<file path="src/rtl/matrix_result_streamer.sv">
// Streams one captured packed matrix out row-major, one signed element per beat.
// First element is valid one cycle after load acceptance; out_ready low stalls with all outputs held.
module matrix_result_streamer #(
   parameter  int ELEM_W  = 8,
   parameter  int MAX_DIM = 5,
   localparam int RC_W    = $clog2(MAX_DIM),
   localparam int DIM_W   = $clog2(MAX_DIM + 1),
   localparam int K_W     = $clog2(MAX_DIM * MAX_DIM),
   localparam int VEC_W   = MAX_DIM * MAX_DIM * ELEM_W
) (
   input  logic              clk,
   input  logic              rst_n,
   input  logic              load_valid,
   output logic              load_ready,
   input  logic [VEC_W-1:0]  load_matrix,
   input  logic [1:0]        load_size,
   input  logic              load_overflow,
   output logic              out_valid,
   input  logic              out_ready,
   output logic [ELEM_W-1:0] out_data,
   output logic [RC_W-1:0]   out_row,
   output logic [RC_W-1:0]   out_col,
   output logic              out_last,
   output logic              out_overflow,
   output logic              busy
);

   typedef enum logic {IDLE, STREAM} state_t;

   state_t             state_q, state_d;
   logic               armed_q;
   logic [VEC_W-1:0]   mat_q;
   logic [DIM_W-1:0]   dim_q;
   logic [RC_W-1:0]    row_q, col_q;
   logic [K_W-1:0]     k_q;
   logic               ovf_q;
   logic               capture, advance;
   logic               col_end, row_end;

   assign col_end = (col_q == RC_W'(dim_q - 1'b1));
   assign row_end = (row_q == RC_W'(dim_q - 1'b1));

   always_comb begin
      state_d    = state_q;
      capture    = 1'b0;
      advance    = 1'b0;
      load_ready = 1'b0;
      out_valid  = 1'b0;
      busy       = 1'b0;
      case (state_q)
         IDLE: begin
            // armed_q keeps load_ready low until the first edge after reset release
            load_ready = armed_q;
            if (load_valid && armed_q) begin
               capture = 1'b1;
               state_d = STREAM;
            end
         end
         STREAM: begin
            out_valid = 1'b1;
            busy      = 1'b1;
            if (out_ready) begin
               advance = 1'b1;
               if (col_end && row_end)
                  state_d = IDLE;
            end
         end
         default: state_d = IDLE;
      endcase
   end

   always_ff @(posedge clk or negedge rst_n) begin
      if (!rst_n) begin
         state_q <= IDLE;
         armed_q <= 1'b0;
      end else begin
         state_q <= state_d;
         armed_q <= 1'b1;
      end
   end

   always_ff @(posedge clk or negedge rst_n) begin
      if (!rst_n) begin
         mat_q <= '0;
         dim_q <= '0;
         ovf_q <= 1'b0;
         row_q <= '0;
         col_q <= '0;
         k_q   <= '0;
      end else if (capture) begin
         mat_q <= load_matrix;
         dim_q <= DIM_W'(load_size) + DIM_W'(2);
         ovf_q <= load_overflow;
         row_q <= '0;
         col_q <= '0;
         k_q   <= '0;
      end else if (advance) begin
         // k tracks row*dim+col so the element mux needs no multiplier
         if (col_end) begin
            col_q <= '0;
            row_q <= row_end ? '0 : row_q + 1'b1;
         end else begin
            col_q <= col_q + 1'b1;
         end
         k_q <= (col_end && row_end) ? '0 : k_q + 1'b1;
      end
   end

   assign out_data     = mat_q[k_q*ELEM_W +: ELEM_W];
   assign out_row      = row_q;
   assign out_col      = col_q;
   assign out_last     = (state_q == STREAM) && col_end && row_end;
   assign out_overflow = ovf_q;

endmodule

</file>
<file path="config.mk">
export PLATFORM = ihp-sg13g2
export DESIGN_NAME = matrix_result_streamer
export DESIGN_NICKNAME = d
export VERILOG_FILES = /design/src/rtl/matrix_result_streamer.sv
export SDC_FILE = /design/constraint.sdc
export NUM_CORES = 1
export LEC_CHECK = 0
export ABC_AREA = 1
export BUFFER_PORTS_ARGS = -buffer_cell sg13g2_buf_2
export CAP_MARGIN = 20
export CELL_PAD_IN_SITES_DETAIL_PLACEMENT = 2
export CELL_PAD_IN_SITES_GLOBAL_PLACEMENT = 2
export CORE_MARGIN = 35
export CORE_UTILIZATION = 39
export CTS_CLUSTER_DIAMETER = 30
export DETAILED_ROUTE_END_ITERATION = 8
export HOLD_SLACK_MARGIN = 0.02
export PLACE_DENSITY_LB_ADDON = 0.1
export SLEW_MARGIN = 10
export SYNTH_ARGS = -nofsm -noshare
export SYNTH_HDL_FRONTEND = slang
export SYNTH_SLANG_ARGS = --single-unit
</file>
<file path="constraint.sdc">
create_clock -name clk -period 1.4 [get_ports clk]
set_input_delay 0.07 -clock clk [delete_from_list [all_inputs] [get_ports clk]]
set_output_delay 0.07 -clock clk [all_outputs]
set_load 0.1 [all_outputs]
</file>
After elaboration in Yosys (flattened, before gate mapping)
Cells that the tools add are included.
{"block": "totals", "inputBits": 207, "register_bits": 217, "elab_cells": 43, "output_inout_bits": 19}
{"block": "classes", "n_eq_ne": 2, "n_reduce_logical": 7, "muxes": 19, "n_addsub": 5, "n_bitwise": 1, "shift": 1}
{"cell": "200-bit by 9-bit variable part select with 8-bit output", "count": 1}
{"cell": "3-bit 2-to-1 mux", "count": 7}
{"cell": "5-bit 2-to-1 mux", "count": 3}
{"cell": "1-bit 2-to-1 mux", "count": 8}
{"cell": "3-bit by 1-bit adder with 3-bit output (second input constant)", "count": 2}
{"cell": "3-bit equality test", "count": 2}
{"cell": "5-bit by 1-bit adder with 5-bit output (second input constant)", "count": 1}
{"cell": "1-bit logical AND", "count": 4}
{"cell": "2-bit nonzero test", "count": 2}
{"cell": "2-bit by 2-bit adder with 3-bit output (second input constant)", "count": 1}
{"cell": "3-bit by 1-bit subtractor with 3-bit output (second input constant)", "count": 1}
{"cell": "1-bit one-hot mux with 2 select lines", "count": 1}
{"cell": "2-bit AND reduction", "count": 1}
{"cell": "1-bit NOT", "count": 1}

Depth between registers and ports, before layout
Gate-level depths: netlist (run 1).
{"block": "depth", "word_depth": 6, "ltp_mapped": 12, "ltp_nobuf": 11}

Worst setup path after synthesis (run 1)
Ideal clock, no wire load.
{"block": "synth_path", "path_type": "register to output", "from": "register k_q[0]", "to": "output port out_data[0]", "n_path_buf": 3, "slack_ns": -0.075, "stages_incl_launch_ff": 10, "t_arrival_ns": 1.405, "required_ns": 1.330, "path_cell_list": "dfrbpq_1 buf_8 nor2_1 buf_8 buf_4 a22oi_1 a21o_1 nand2_1 nor2_1 nor2_1"}
{"block": "synth_between", "elab_chain_cells": 1}
{"element": "start, declared", "line": "35", "source": "logic [K_W-1:0] k_q;"}
{"element": "start signal, assigned", "line": "105", "source": "k_q <= (col_end && row_end) ? '0 : k_q + 1'b1;"}
{"element": "200-bit by 9-bit variable part select with 8-bit output", "line": "109", "source": "assign out_data = mat_q[k_q*ELEM_W +: ELEM_W];"}
{"element": "end, declared", "line": "20", "source": "output logic [ELEM_W-1:0] out_data,"}
No other way between the ends.

Worst setup path after layout (run 1)
{"block": "layout_path", "from": "register k_q[1]", "to": "output port out_data[6]"}
Same word-level chain as after synthesis.

==> results of run 1 <==
==> report_power, final <==
| group | switching, W | internal, W |
|---|---|---|
| clock network | 0.00338 | 0.00904 |
| registers | 0.00159 | 0.0126 |
| logic | 0.00579 | 0.00518 |
| total | 0.0108 | 0.0268 |
==> cell usage in the layout (no fill, tap or decap) <==
cell type	instances
sg13g2_buf_2	247
sg13g2_dfrbpq_1	212
sg13g2_dlygate4sd3_1	204
sg13g2_mux2_1	195
sg13g2_buf_16	93
sg13g2_nand2_1	85
sg13g2_buf_1	83
sg13g2_a22oi_1	56
sg13g2_nor2_2	39
sg13g2_buf_8	38
sg13g2_a21oi_1	31
sg13g2_inv_1	30
sg13g2_nor2b_1	28
sg13g2_nand2_2	26
sg13g2_inv_2	25
sg13g2_nand3_1	23
sg13g2_nor2_1	18
sg13g2_o21ai_1	14
sg13g2_a21oi_2	10
sg13g2_a21o_1	9
sg13g2_xnor2_1	8
sg13g2_nand4_1	6
sg13g2_dfrbpq_2	5
sg13g2_buf_4	5
sg13g2_nor4_2	4
sg13g2_nor2b_2	4
sg13g2_inv_4	3
sg13g2_nor4_1	3
sg13g2_and3_1	2
sg13g2_nor3_2	2
sg13g2_inv_8	1
sg13g2_and2_1	1
sg13g2_nor3_1	1
sg13g2_tiehi	1
==> cell families (layout without fill, tap and decap cells) <==
kind of cell	after synthesis	count (layout)	share of synthesized area, %
compound gates	120	120	6.65
xor+xnor	8	8	0.630
buf+inv	81	729	5.11
flops	217	217	57.6
mux	195	195	19.2
other cells	1	1	0.0394
simple gates	242	242	10.8
==> registers in the layout, indices dropped and copies added, names as in the netlist <==
| signal | cells |
|---|---|
| out_row | 3 |
| out_overflow | 1 |
| out_col | 3 |
| mat_q | 200 |
| k_q | 5 |
| dim_q | 3 |
| state_q | 1 |
| armed_q | 1 |
==> layer usage <==
metal   up-vias  part of all wire (%)  GRT usage (%)
Metal5        -                0.0073              0
Metal2     4820                    59           29.4
Metal3      201                    38           14.4
Metal4        2                   2.5          0.161
Metal1     4462                     -              -
==> worst reg2reg max path: cells and delay by family, from the launching register on <==
family,cells,stage delay [ps]
simple gates,1,150
mux,1,230
buf+inv,3,520
flops,1,240
==> metrics by stage <==
stage	TNS, ps	setup slack (ps)	util (%)	std cells	hold WS, ps
finish	-2190	-355	64.4	1512	77.8
global route	-3370	-477	64.4	1512	54.8
CTS	-2120	-278	63.9	1503	42.4
detailed placement	-638	-143	46.6	1169	242
global placement	-139	-48.3	46.6	1169	239
floorplan	0	96.3	-	864	167
==> final timing paths <==
check                            from           to
setup / recovery               k_q[1]  out_data[6]
hold / removal             load_valid    mat_q[72]
setup reg to reg              state_q     mat_q[8]
hold reg to reg             mat_q[56]    mat_q[56]
max in group asynchronous       rst_n   mat_q[189]
min in group asynchronous       rst_n    mat_q[29]
==> layout make-up <==
class,count,area share [%]
Timing Repair Buffer,580,25.1
Tie cell,1,0.0245
Sequential cell,217,36.0
Clock inverter,31,0.693
Inverter,28,0.644
Clock buffer,90,13.3
Multi-Input combinational cell,565,24.2
==> timing repair <==
action                     in CTS  in global routing
setup endpoints to repair       9                  9
setup buffers                   9                 10
hold buffers                  204                  0
hold endpoints to repair      205                  0
resized for setup              77                 26
pin swaps                      34                 28
==> flow_metrics.env, run 1 <==
export IMPL_route_detailed_vias_per_inst=6.27
export IMPL_seq_area_frac_synth_pct=57.6
export IMPL_ant_nets=0
export IMPL_crit_path_depth=13
export IMPL_port_buffer_count=225
export IMPL_placement_rows=56
export IMPL_yosys_area_top_type_share_pct=57.6
export IMPL_clock_latency_ps=390
export IMPL_clk_pin_slew_worst_paths_ps=20
export IMPL_tap_cell_count=0
export IMPL_path_class="flip-flop to output pin"
export IMPL_track_usage_pct=10.6
export IMPL_violations_in_the_final_reports="max-fanout violations, negative setup slack"
export IMPL_final_setup_viol_count=8
export IMPL_cp_top_family="simple AND/OR/NAND/NOR gates"
export IMPL_cts_max_path_buffers=3
export IMPL_fin_nets=1680
export IMPL_rr_worst_depth=5
export IMPL_synthDominantAreaCellType="sg13g2_dfrbpq_1"
export IMPL_global_route_wire_length_before_repair_um=95800
export IMPL_hold_path_depth=5
export IMPL_worstHoldPathType="input port to flip-flop"
export IMPL_critPathMaxFanout=8
export IMPL_pin_slew_with_the_least_headroom_to_its_limit_ps=280
export IMPL_syn_cell_area_um2=18400
export IMPL_antenna_found_initial=0
export IMPL_worst_ep_required_time_ps=1330
export IMPL_ys_top_cells_by_count="sg13g2_dfrbpq_1, sg13g2_mux2_1, sg13g2_nand2_1, sg13g2_a22oi_1, sg13g2_nor2_1"
export IMPL_grt_pass1_vias=10513
export IMPL_worst_endpoint_data_arrival_time_ps=1690
export IMPL_final_min_clock_period_ps=1760
export IMPL_timing_critical_path_cells="inv_2, nor2_2, buf_8, buf_16, buf_16, buf_1, a22oi_1, nand3_1, nand2_1, nor2_1, nor2b_1, nor2_2, buf_16"
export IMPL_floorplan_initialDensity_pct=40.2
export IMPL_routedWlPerCell_um=45.1
export IMPL_pwr_dens_nw_per_um2=1270
export IMPL_multi_input_comb_area_um2=7160
export IMPL_outcome="finished with violations"
export IMPL_pin_count=226
export IMPL_crit_path_buf_inv_count=6
export IMPL_layout_cell_share_with_drive_strength_beyond_1_pct=33.2
export IMPL_dieWidth_um=287
export IMPL_synth_cells=864
export IMPL_post_layout_total_power_w=0.0375
export IMPL_yosys_cell_count_top_type="sg13g2_dfrbpq_1"
export IMPL_skew_ps=6.19
export IMPL_post_dp_cell_area_um2=21400
export IMPL_cts_buffers=80
export IMPL_rsz0062_at_grt="true"
export IMPL_worst_path_largest_cell_delay_ps=220
export IMPL_ys_top_cells_by_area="sg13g2_dfrbpq_1, sg13g2_mux2_1, sg13g2_nand2_1"
export IMPL_route_metal4_wl_um=1680
export IMPL_number_of_warnings_printed_during_yosys_synthesis=1
export IMPL_chipHeight_um=287
export IMPL_cap_violations=0
export IMPL_pins_over_their_fanout_limit=1
export IMPL_cell_type_with_the_highest_occurrence_count_on_the_critical_path="sg13g2_buf_16"
export IMPL_core_region_area_um2=45900
export IMPL_final_area_um2=29600
export IMPL_largest_net_degree_at_the_start_of_global_routing=17
export IMPL_start_kind="flip-flop"
export IMPL_finalHoldViolations=0
export IMPL_p_leak_nw=1350
export IMPL_clock_root_buffer="sg13g2_buf_8"
export IMPL_n_antenna_cell=0
export IMPL_areaGrowthSynthToFinish_pct=60.3
export IMPL_wl_metal3_um=25900
export IMPL_area_sequential_um2=10600
export IMPL_cts_sinks=217
export IMPL_remaining_drc_errors=0
export IMPL_tritoncts="done"
export IMPL_total_detailed_routing_wirelength_um=68200
export IMPL_timing_final_crit_share_pct=125
export IMPL_dr_pass1_iters=5
export IMPL_max_slew_margin_rel_pct=88.8
export IMPL_mappedNetlistNets=1071
export IMPL_ir_drop_v=0.0277
export IMPL_max_clock_freq_mhz=570
export IMPL_first_iter_violations=491
export IMPL_cts_htree_levels=4
export IMPL_ys_ff_latch=217
export IMPL_critical_path_slowest_cell="sg13g2_dfrbpq_2"
export IMPL_synthFlopType="sg13g2_dfrbpq_1"
export IMPL_drt_metal2_wl_um=40600
export IMPL_timing_reg2reg_setup_slack_ps=130
export IMPL_num_fill_cells=2291
export IMPL_report_final_slew_viol_count=0
export IMPL_post_synth_cell_area_avg_um2=21.3
export IMPL_num_vias=9485
export IMPL_finalWeightedCongestion=0.547
export IMPL_endpoint_kind="output pin"
export IMPL_die_area_um2=82600
export IMPL_detailedPlacementHpwl_um=41000
export IMPL_grt_overflow_total=0
export IMPL_post_route_worst_setup_slack_ps=-355
export IMPL_synth_distinct_cells=31
Note: power is estimated with default switching activity, not from simulation.
==> run 2: changes to the inputs <==
--- a/config.mk
+++ b/config.mk
@@ -16,2 +16,3 @@
 export DETAILED_ROUTE_END_ITERATION = 8
+export GPL_TIMING_DRIVEN = 0
 export HOLD_SLACK_MARGIN = 0.02
--- a/constraint.sdc
+++ b/constraint.sdc
@@ -3,2 +3,2 @@
 set_output_delay 0.07 -clock clk [all_outputs]
-set_load 0.1 [all_outputs]
+set_load 0.02 [all_outputs]
==> run 2 against run 1 <==
The run still ends with max-fanout violations, negative setup slack unresolved; die area is the same; routed wire length grew 34%; fmax shrank 6.1%.
==> flow_metrics.env, run 2 (same netlist as run 1, synthesis figures left out) <==
export IMPL_pins_over_their_fanout_limit=1
export IMPL_p_leak_nw=1300
export IMPL_antenna_found_initial=0
export IMPL_clock_latency_ps=410
export IMPL_critical_path_slowest_cell="sg13g2_nand3_1"
export IMPL_largest_net_degree_at_the_start_of_global_routing=17
export IMPL_skew_ps=23.0
export IMPL_mostFrequentLayoutCell="sg13g2_buf_2"
export IMPL_die_area_um2=82600
export IMPL_most_common_layout_cells="sg13g2_buf_2, sg13g2_dfrbpq_1, sg13g2_dlygate4sd3_1, sg13g2_mux2_1, sg13g2_buf_16"
export IMPL_ant_nets=0
export IMPL_cap_violations=0
export IMPL_global_route_wire_length_before_repair_um=112000
export IMPL_pwr_dens_nw_per_um2=1310
export IMPL_num_fill_cells=2212
export IMPL_endpoint_kind="output pin"
export IMPL_fin_tns_setup_ps=-3550
export IMPL_total_detailed_routing_wirelength_um=91700
export IMPL_hold_path_depth=6
export IMPL_cts_buffers=85
export IMPL_layout_cell_share_with_drive_strength_beyond_1_pct=36.0
export IMPL_post_route_worst_setup_slack_ps=-470
export IMPL_worstHoldPathType="input port to flip-flop"
export IMPL_track_usage_pct=12.9
export IMPL_grt_pass1_vias=10971
export IMPL_cts_htree_levels=4
export IMPL_final_setup_viol_count=11
export IMPL_timing_final_crit_share_pct=134
export IMPL_wl_metal3_um=34200
export IMPL_first_iter_violations=1008
export IMPL_clk_pin_slew_worst_paths_ps=20
export IMPL_max_reg_flops=200
export IMPL_core_region_area_um2=45900
export IMPL_n_antenna_cell=0
export IMPL_violations_in_the_final_reports="max-fanout violations, negative setup slack"
export IMPL_port_buffer_count=225
export IMPL_clock_root_buffer="sg13g2_buf_8"
export IMPL_pin_slew_with_the_least_headroom_to_its_limit_ps=322
export IMPL_route_detailed_vias_per_inst=7.09
export IMPL_registers_top_by_ff_count="mat_q"
export IMPL_max_clock_freq_mhz=535
export IMPL_rsz0062_at_grt="true"
export IMPL_post_layout_total_power_w=0.0407
export IMPL_cts_sinks=217
export IMPL_largestRegisters="mat_q: 200 flops, k_q: 5 flops"
export IMPL_timing_reg2reg_setup_slack_ps=-20
export IMPL_finalHoldViolations=0
export IMPL_floorplan_initialDensity_pct=40.2
export IMPL_crit_path_depth=13
export IMPL_critPathMaxFanout=7
export IMPL_drt_metal2_wl_um=50400
export IMPL_cts_max_path_buffers=3
export IMPL_path_class="flip-flop to output pin"
export IMPL_timing_critical_path_cells="buf_8, inv_2, nor2_2, buf_8, buf_16, buf_16, a22oi_1, nand3_1, nand2_2, nor2_2, nor2_2, nor2_2, buf_8"
export IMPL_final_min_clock_period_ps=1870
export IMPL_worstReg2RegEnd="out_col[2]"
export IMPL_cell_type_with_the_highest_occurrence_count_on_the_critical_path="sg13g2_nor2_2"
export IMPL_crit_path_buf_inv_count=6
export IMPL_worst_ep_required_time_ps=1330
export IMPL_report_final_slew_viol_count=0
export IMPL_rr_worst_depth=13
export IMPL_remaining_drc_errors=0
export IMPL_whs_endpoint="state_q"
export IMPL_tap_cell_count=0
export IMPL_r2r_start="dim_q[0]"
export IMPL_routedWlPerCell_um=59.0
export IMPL_finalHoldWorstSlack_ps=135
export IMPL_finalWeightedCongestion=0.554
export IMPL_final_area_um2=31100
export IMPL_chipHeight_um=287
export IMPL_worst_endpoint_data_arrival_time_ps=1800
export IMPL_min_delay_start="load_valid"
export IMPL_dieWidth_um=287
export IMPL_cp_top_family="simple AND/OR/NAND/NOR gates"
export IMPL_tritoncts="done"
export IMPL_route_metal4_wl_um=6980
export IMPL_num_vias=11024
export IMPL_pin_count=226
export IMPL_ir_drop_v=0.0188
export IMPL_outcome="finished with violations"
export IMPL_grt_overflow_total=0
export IMPL_areaGrowthSynthToFinish_pct=68.4
export IMPL_start_kind="flip-flop"
export IMPL_max_slew_margin_rel_pct=87.1
export IMPL_detailedPlacementHpwl_um=48300
export IMPL_post_dp_cell_area_um2=21100
export IMPL_dr_pass1_iters=5
export IMPL_worst_path_largest_cell_delay_ps=250
export IMPL_fin_nets=1708
export IMPL_placement_rows=56
[run 2: changes by cell type in the layout (fill, tap and decap cells not counted), moves of 3 or more]
cell,delta
sg13g2_buf_16,+21
sg13g2_nand2_2,+10
sg13g2_buf_1,-8
sg13g2_buf_2,-4
sg13g2_inv_4,+3
sg13g2_inv_1,+6
sg13g2_buf_4,+19
sg13g2_nand2_1,-10
sg13g2_buf_8,+11
sg13g2_inv_2,-7
[run 2: worst max path at each step]
stage,start,endpoint,slack (ps)
after floorplan,state_q,out_overflow,380
after global routing,k_q[0],out_data[3],-580
after CTS,k_q[0],out_data[1],-410
after detailed placement,k_q[0],out_data[5],-720
after global placement,rst_n,out_col[1],-1720
final,k_q[0],out_data[3],-470
[run 2: final cells by class]
| class | instances | area (um^2) | share of cell area, % |
|---|---|---|---|
| Multi-Input combinational cell | 565 | 7220 | 23.2 |
| Clock buffer | 106 | 4590 | 14.8 |
| Inverter | 28 | 221 | 0.713 |
| Sequential cell | 217 | 10600 | 34.3 |
| Timing Repair Buffer | 552 | 7250 | 23.3 |
| Tie cell | 1 | 7.26 | 0.0234 |
| Clock inverter | 34 | 223 | 0.718 |
| Buffer | 51 | 914 | 2.94 |
[run 2: per-layer routing]
layer | GRT usage (%) | share of wire [%]
Metal5 | 0 | 0.10
Metal4 | 1.00 | 7.6
Metal3 | 17.5 | 37
Metal2 | 34.9 | 55
[run 2: tightest hold or removal path: stages]
cell            delay, ps
sg13g2_buf_2           60
sg13g2_inv_1           40
sg13g2_nor3_2          60
sg13g2_buf_8          100
sg13g2_inv_2           80
sg13g2_nand2_1         70
[run 2: repair_timing]
| action | 4_1_cts | 5_1_grt |
|---|---|---|
| cloned | 0 | 0 |
| resized for setup | 168 | 87 |
| pin swaps | 35 | 53 |
| hold endpoints to repair | 208 | 0 |
| setup buffers | 19 | 20 |
| setup endpoints to repair | 136 | 153 |
| hold buffers | 204 | 0 |
[run 2: power breakdown]
group / internal, W / switching (W) / total (W)
Clock: 0.0105 / 0.00400 / 0.0145
Sequential: 0.0126 / 0.00165 / 0.0142
Combinational: 0.00565 / 0.00626 / 0.0119
Total: 0.0288 / 0.0119 / 0.0407
[run 2: per-stage QoR]
stage	setup WS [ps]	utilization, %	instances
5_1_grt	-576	67.6	1554
4_1_cts	-405	66.4	1535
3_3_place_gp	-1720	44.6	1089
2_1_floorplan	384	-	864
6_report	-470	67.6	1554
3_5_place_dp	-723	45.9	1173
==> run 3: changes to the inputs <==
- REMOVE_ABC_BUFFERS: not set -> 1
==> run 3 against run 2 <==
The run still ends with max-fanout violations, negative setup slack unresolved; count of clock-buffer cells in the layout down 1; combinational power shrank 13%; die area unchanged; critical path depth fell by 2; non-clock buffer count is 32 lower; largest cell class unchanged; largest power group unchanged.
==> flow_metrics.env, run 3 (same netlist as run 1, synthesis figures left out) <==
export IMPL_post_layout_total_power_w=0.0392
export IMPL_layout_cell_share_with_drive_strength_beyond_1_pct=34.5
export IMPL_p_leak_nw=1330
export IMPL_clock_share_of_power_pct=37.2
export IMPL_fin_nets=1677
export IMPL_n_antenna_cell=0
export IMPL_largestRegisters="mat_q: 200 flops, k_q: 5 flops"
export IMPL_timing_final_crit_share_pct=128
export IMPL_grt_pass1_vias=10590
export IMPL_placement_rows=56
export IMPL_route_detailed_vias_per_inst=6.81
export IMPL_dr_pass1_iters=5
export IMPL_final_min_clock_period_ps=1790
export IMPL_antenna_found_initial=1
export IMPL_pwr_dens_nw_per_um2=1290
export IMPL_ir_drop_v=0.0290
export IMPL_worst_endpoint_data_arrival_time_ps=1720
export IMPL_mostFrequentLayoutCell="sg13g2_buf_2"
export IMPL_outcome="finished with violations"
export IMPL_chipHeight_um=287
export IMPL_finalHoldWorstSlack_ps=170
export IMPL_max_reg_flops=200
export IMPL_violations_in_the_final_reports="max-fanout violations, negative setup slack"
export IMPL_worst_path_largest_cell_delay_ps=220
export IMPL_layoutNonFillerInstCount=1526
export IMPL_cts_buffers=86
export IMPL_clock_latency_ps=410
export IMPL_cts_sinks=217
export IMPL_floorplan_initialDensity_pct=40.2
export IMPL_global_route_wire_length_before_repair_um=101000
export IMPL_routedWlPerCell_um=53.6
export IMPL_num_vias=10390
export IMPL_remaining_drc_errors=0
export IMPL_finalWeightedCongestion=0.548
export IMPL_core_region_area_um2=45900
export IMPL_r2r_start="state_q"
export IMPL_registers_top_by_ff_count="mat_q"
export IMPL_dieWidth_um=287
export IMPL_timing_critical_path_cells="nor2_2, buf_2, buf_16, buf_8, a22oi_1, nand3_1, nand2_1, nor2_1, nor2_1, nor2_2, buf_4"
export IMPL_pin_count=226
export IMPL_max_slew_margin_rel_pct=87.2
export IMPL_min_delay_start="load_valid"
export IMPL_die_area_um2=82600
export IMPL_rsz0062_at_grt="true"
export IMPL_tritoncts="done"
export IMPL_hold_path_depth=6
export IMPL_timing_reg2reg_setup_slack_ps=20
export IMPL_whs_endpoint="mat_q[160]"
export IMPL_switching_share_pct=28.1
export IMPL_rr_worst_depth=6
export IMPL_worstHoldPathType="input port to flip-flop"
export IMPL_worstReg2RegEnd="mat_q[140]"
export IMPL_pin_slew_with_the_least_headroom_to_its_limit_ps=321
export IMPL_critical_path_slowest_cell="sg13g2_dfrbpq_2"
export IMPL_pins_over_their_fanout_limit=1
export IMPL_total_detailed_routing_wirelength_um=81800
export IMPL_start_kind="flip-flop"
export IMPL_track_usage_pct=11.4
export IMPL_power_frac_comb_pct=26.6
export IMPL_finalHoldViolations=0
export IMPL_total_instance_count_after_detailed_placement=1148
export IMPL_cts_max_path_buffers=3
export IMPL_report_final_slew_viol_count=0
export IMPL_most_common_layout_cells="sg13g2_buf_2, sg13g2_dfrbpq_1, sg13g2_dlygate4sd3_1, sg13g2_mux2_1, sg13g2_buf_16"
export IMPL_largest_net_degree_at_the_start_of_global_routing=17
export IMPL_endpoint_kind="output pin"
export IMPL_worst_ep_required_time_ps=1330
export IMPL_cell_internal_pwr_w=0.0282
export IMPL_clk_pin_slew_worst_paths_ps=20
export IMPL_critPathMaxFanout=8
export IMPL_tap_cell_count=0
export IMPL_final_setup_viol_count=9
export IMPL_clock_root_buffer="sg13g2_buf_8"
export IMPL_seq_pwr_share_pct=36.1
export IMPL_switching_power_summed_over_all_nets_w=0.0110
export IMPL_detailedPlacementHpwl_um=41900
export IMPL_cap_violations=0
export IMPL_path_class="flip-flop to output pin"
export IMPL_first_iter_violations=795
export IMPL_cts_htree_levels=4
export IMPL_port_buffer_count=225
export IMPL_fin_tns_setup_ps=-2750
export IMPL_num_fill_cells=2231
export IMPL_ant_nets=0
export IMPL_max_clock_freq_mhz=559
export IMPL_areaGrowthSynthToFinish_pct=64.6
export IMPL_skew_ps=9.57
export IMPL_post_route_worst_setup_slack_ps=-389
export IMPL_grt_overflow_total=0
run 3: final cells by class:
type                    instances  area (um^2)  area share [%]
clock buffers                 105         4610            15.2
flip-flops and latches        217        10600            35.1
inverters                      28          205           0.675
clock inverters                39          263           0.867
tie cells                       1         7.26          0.0239
multi-input cells             565         7150            23.6
repair buffers                571         7470            24.6
run 3: worst max-delay path by stage:
stage	to	slack (ps)	startpoint
after CTS	out_data[1]	-270	k_q[0]
after global placement	k_q[4]	-7320	state_q
after detailed placement	out_data[1]	-760	k_q[2]
after floorplan	k_q[4]	-4830	state_q
after global routing	out_data[3]	-500	k_q[0]
final	out_data[3]	-390	k_q[0]
run 3: routing by layer:
metal / track usage, % / wire [um] / vias to the layer above
Metal1: - / - / 4489
Metal2: 31.5 / 48100 / 5528
Metal5: 0 / 14 / -
Metal3: 15.5 / 30500 / 371
Metal4: 0.208 / 3270 / 2
run 3: worst max-delay path: cells and delay by family, from the launching register on:
| family | cells | cell delay, ps |
|---|---|---|
| simple gates | 6 | 600 |
| flops | 1 | 220 |
| buf+inv | 4 | 410 |
| compound gates | 1 | 80 |
run 3: power groups by stage:
| stage | sequential (W) | combinational, W | clock [W] |
|---|---|---|---|
| floorplan | 0.0134 | 0.00467 | 0 |
| global placement | 0.0138 | 0.00675 | 0 |
| detailed placement | 0.0137 | 0.00672 | 0 |
| CTS | 0.0138 | 0.00885 | 0.0141 |
| global route | 0.0143 | 0.0110 | 0.0148 |
| finish | 0.0142 | 0.0104 | 0.0146 |
run 3: what timing repair did:
item / CTS / global route
setup buffers: 23 / 12
pin swaps: 26 / 39
endpoints found under the hold margin: 208 / 0
setup endpoints to repair: 166 / 126
gates resized for setup: 190 / 57
hold buffers: 204 / 0
cloned: 0 / 0
run 3: stage by stage:
step	area, um^2	util, %	setup WS [ps]
after detailed placement	20500	44.7	-761
after floorplan	17700	-	-4830
after global routing	30400	66.1	-499
after CTS	30000	65.2	-272
final	30400	66.1	-389
after global placement	19700	43.0	-7320
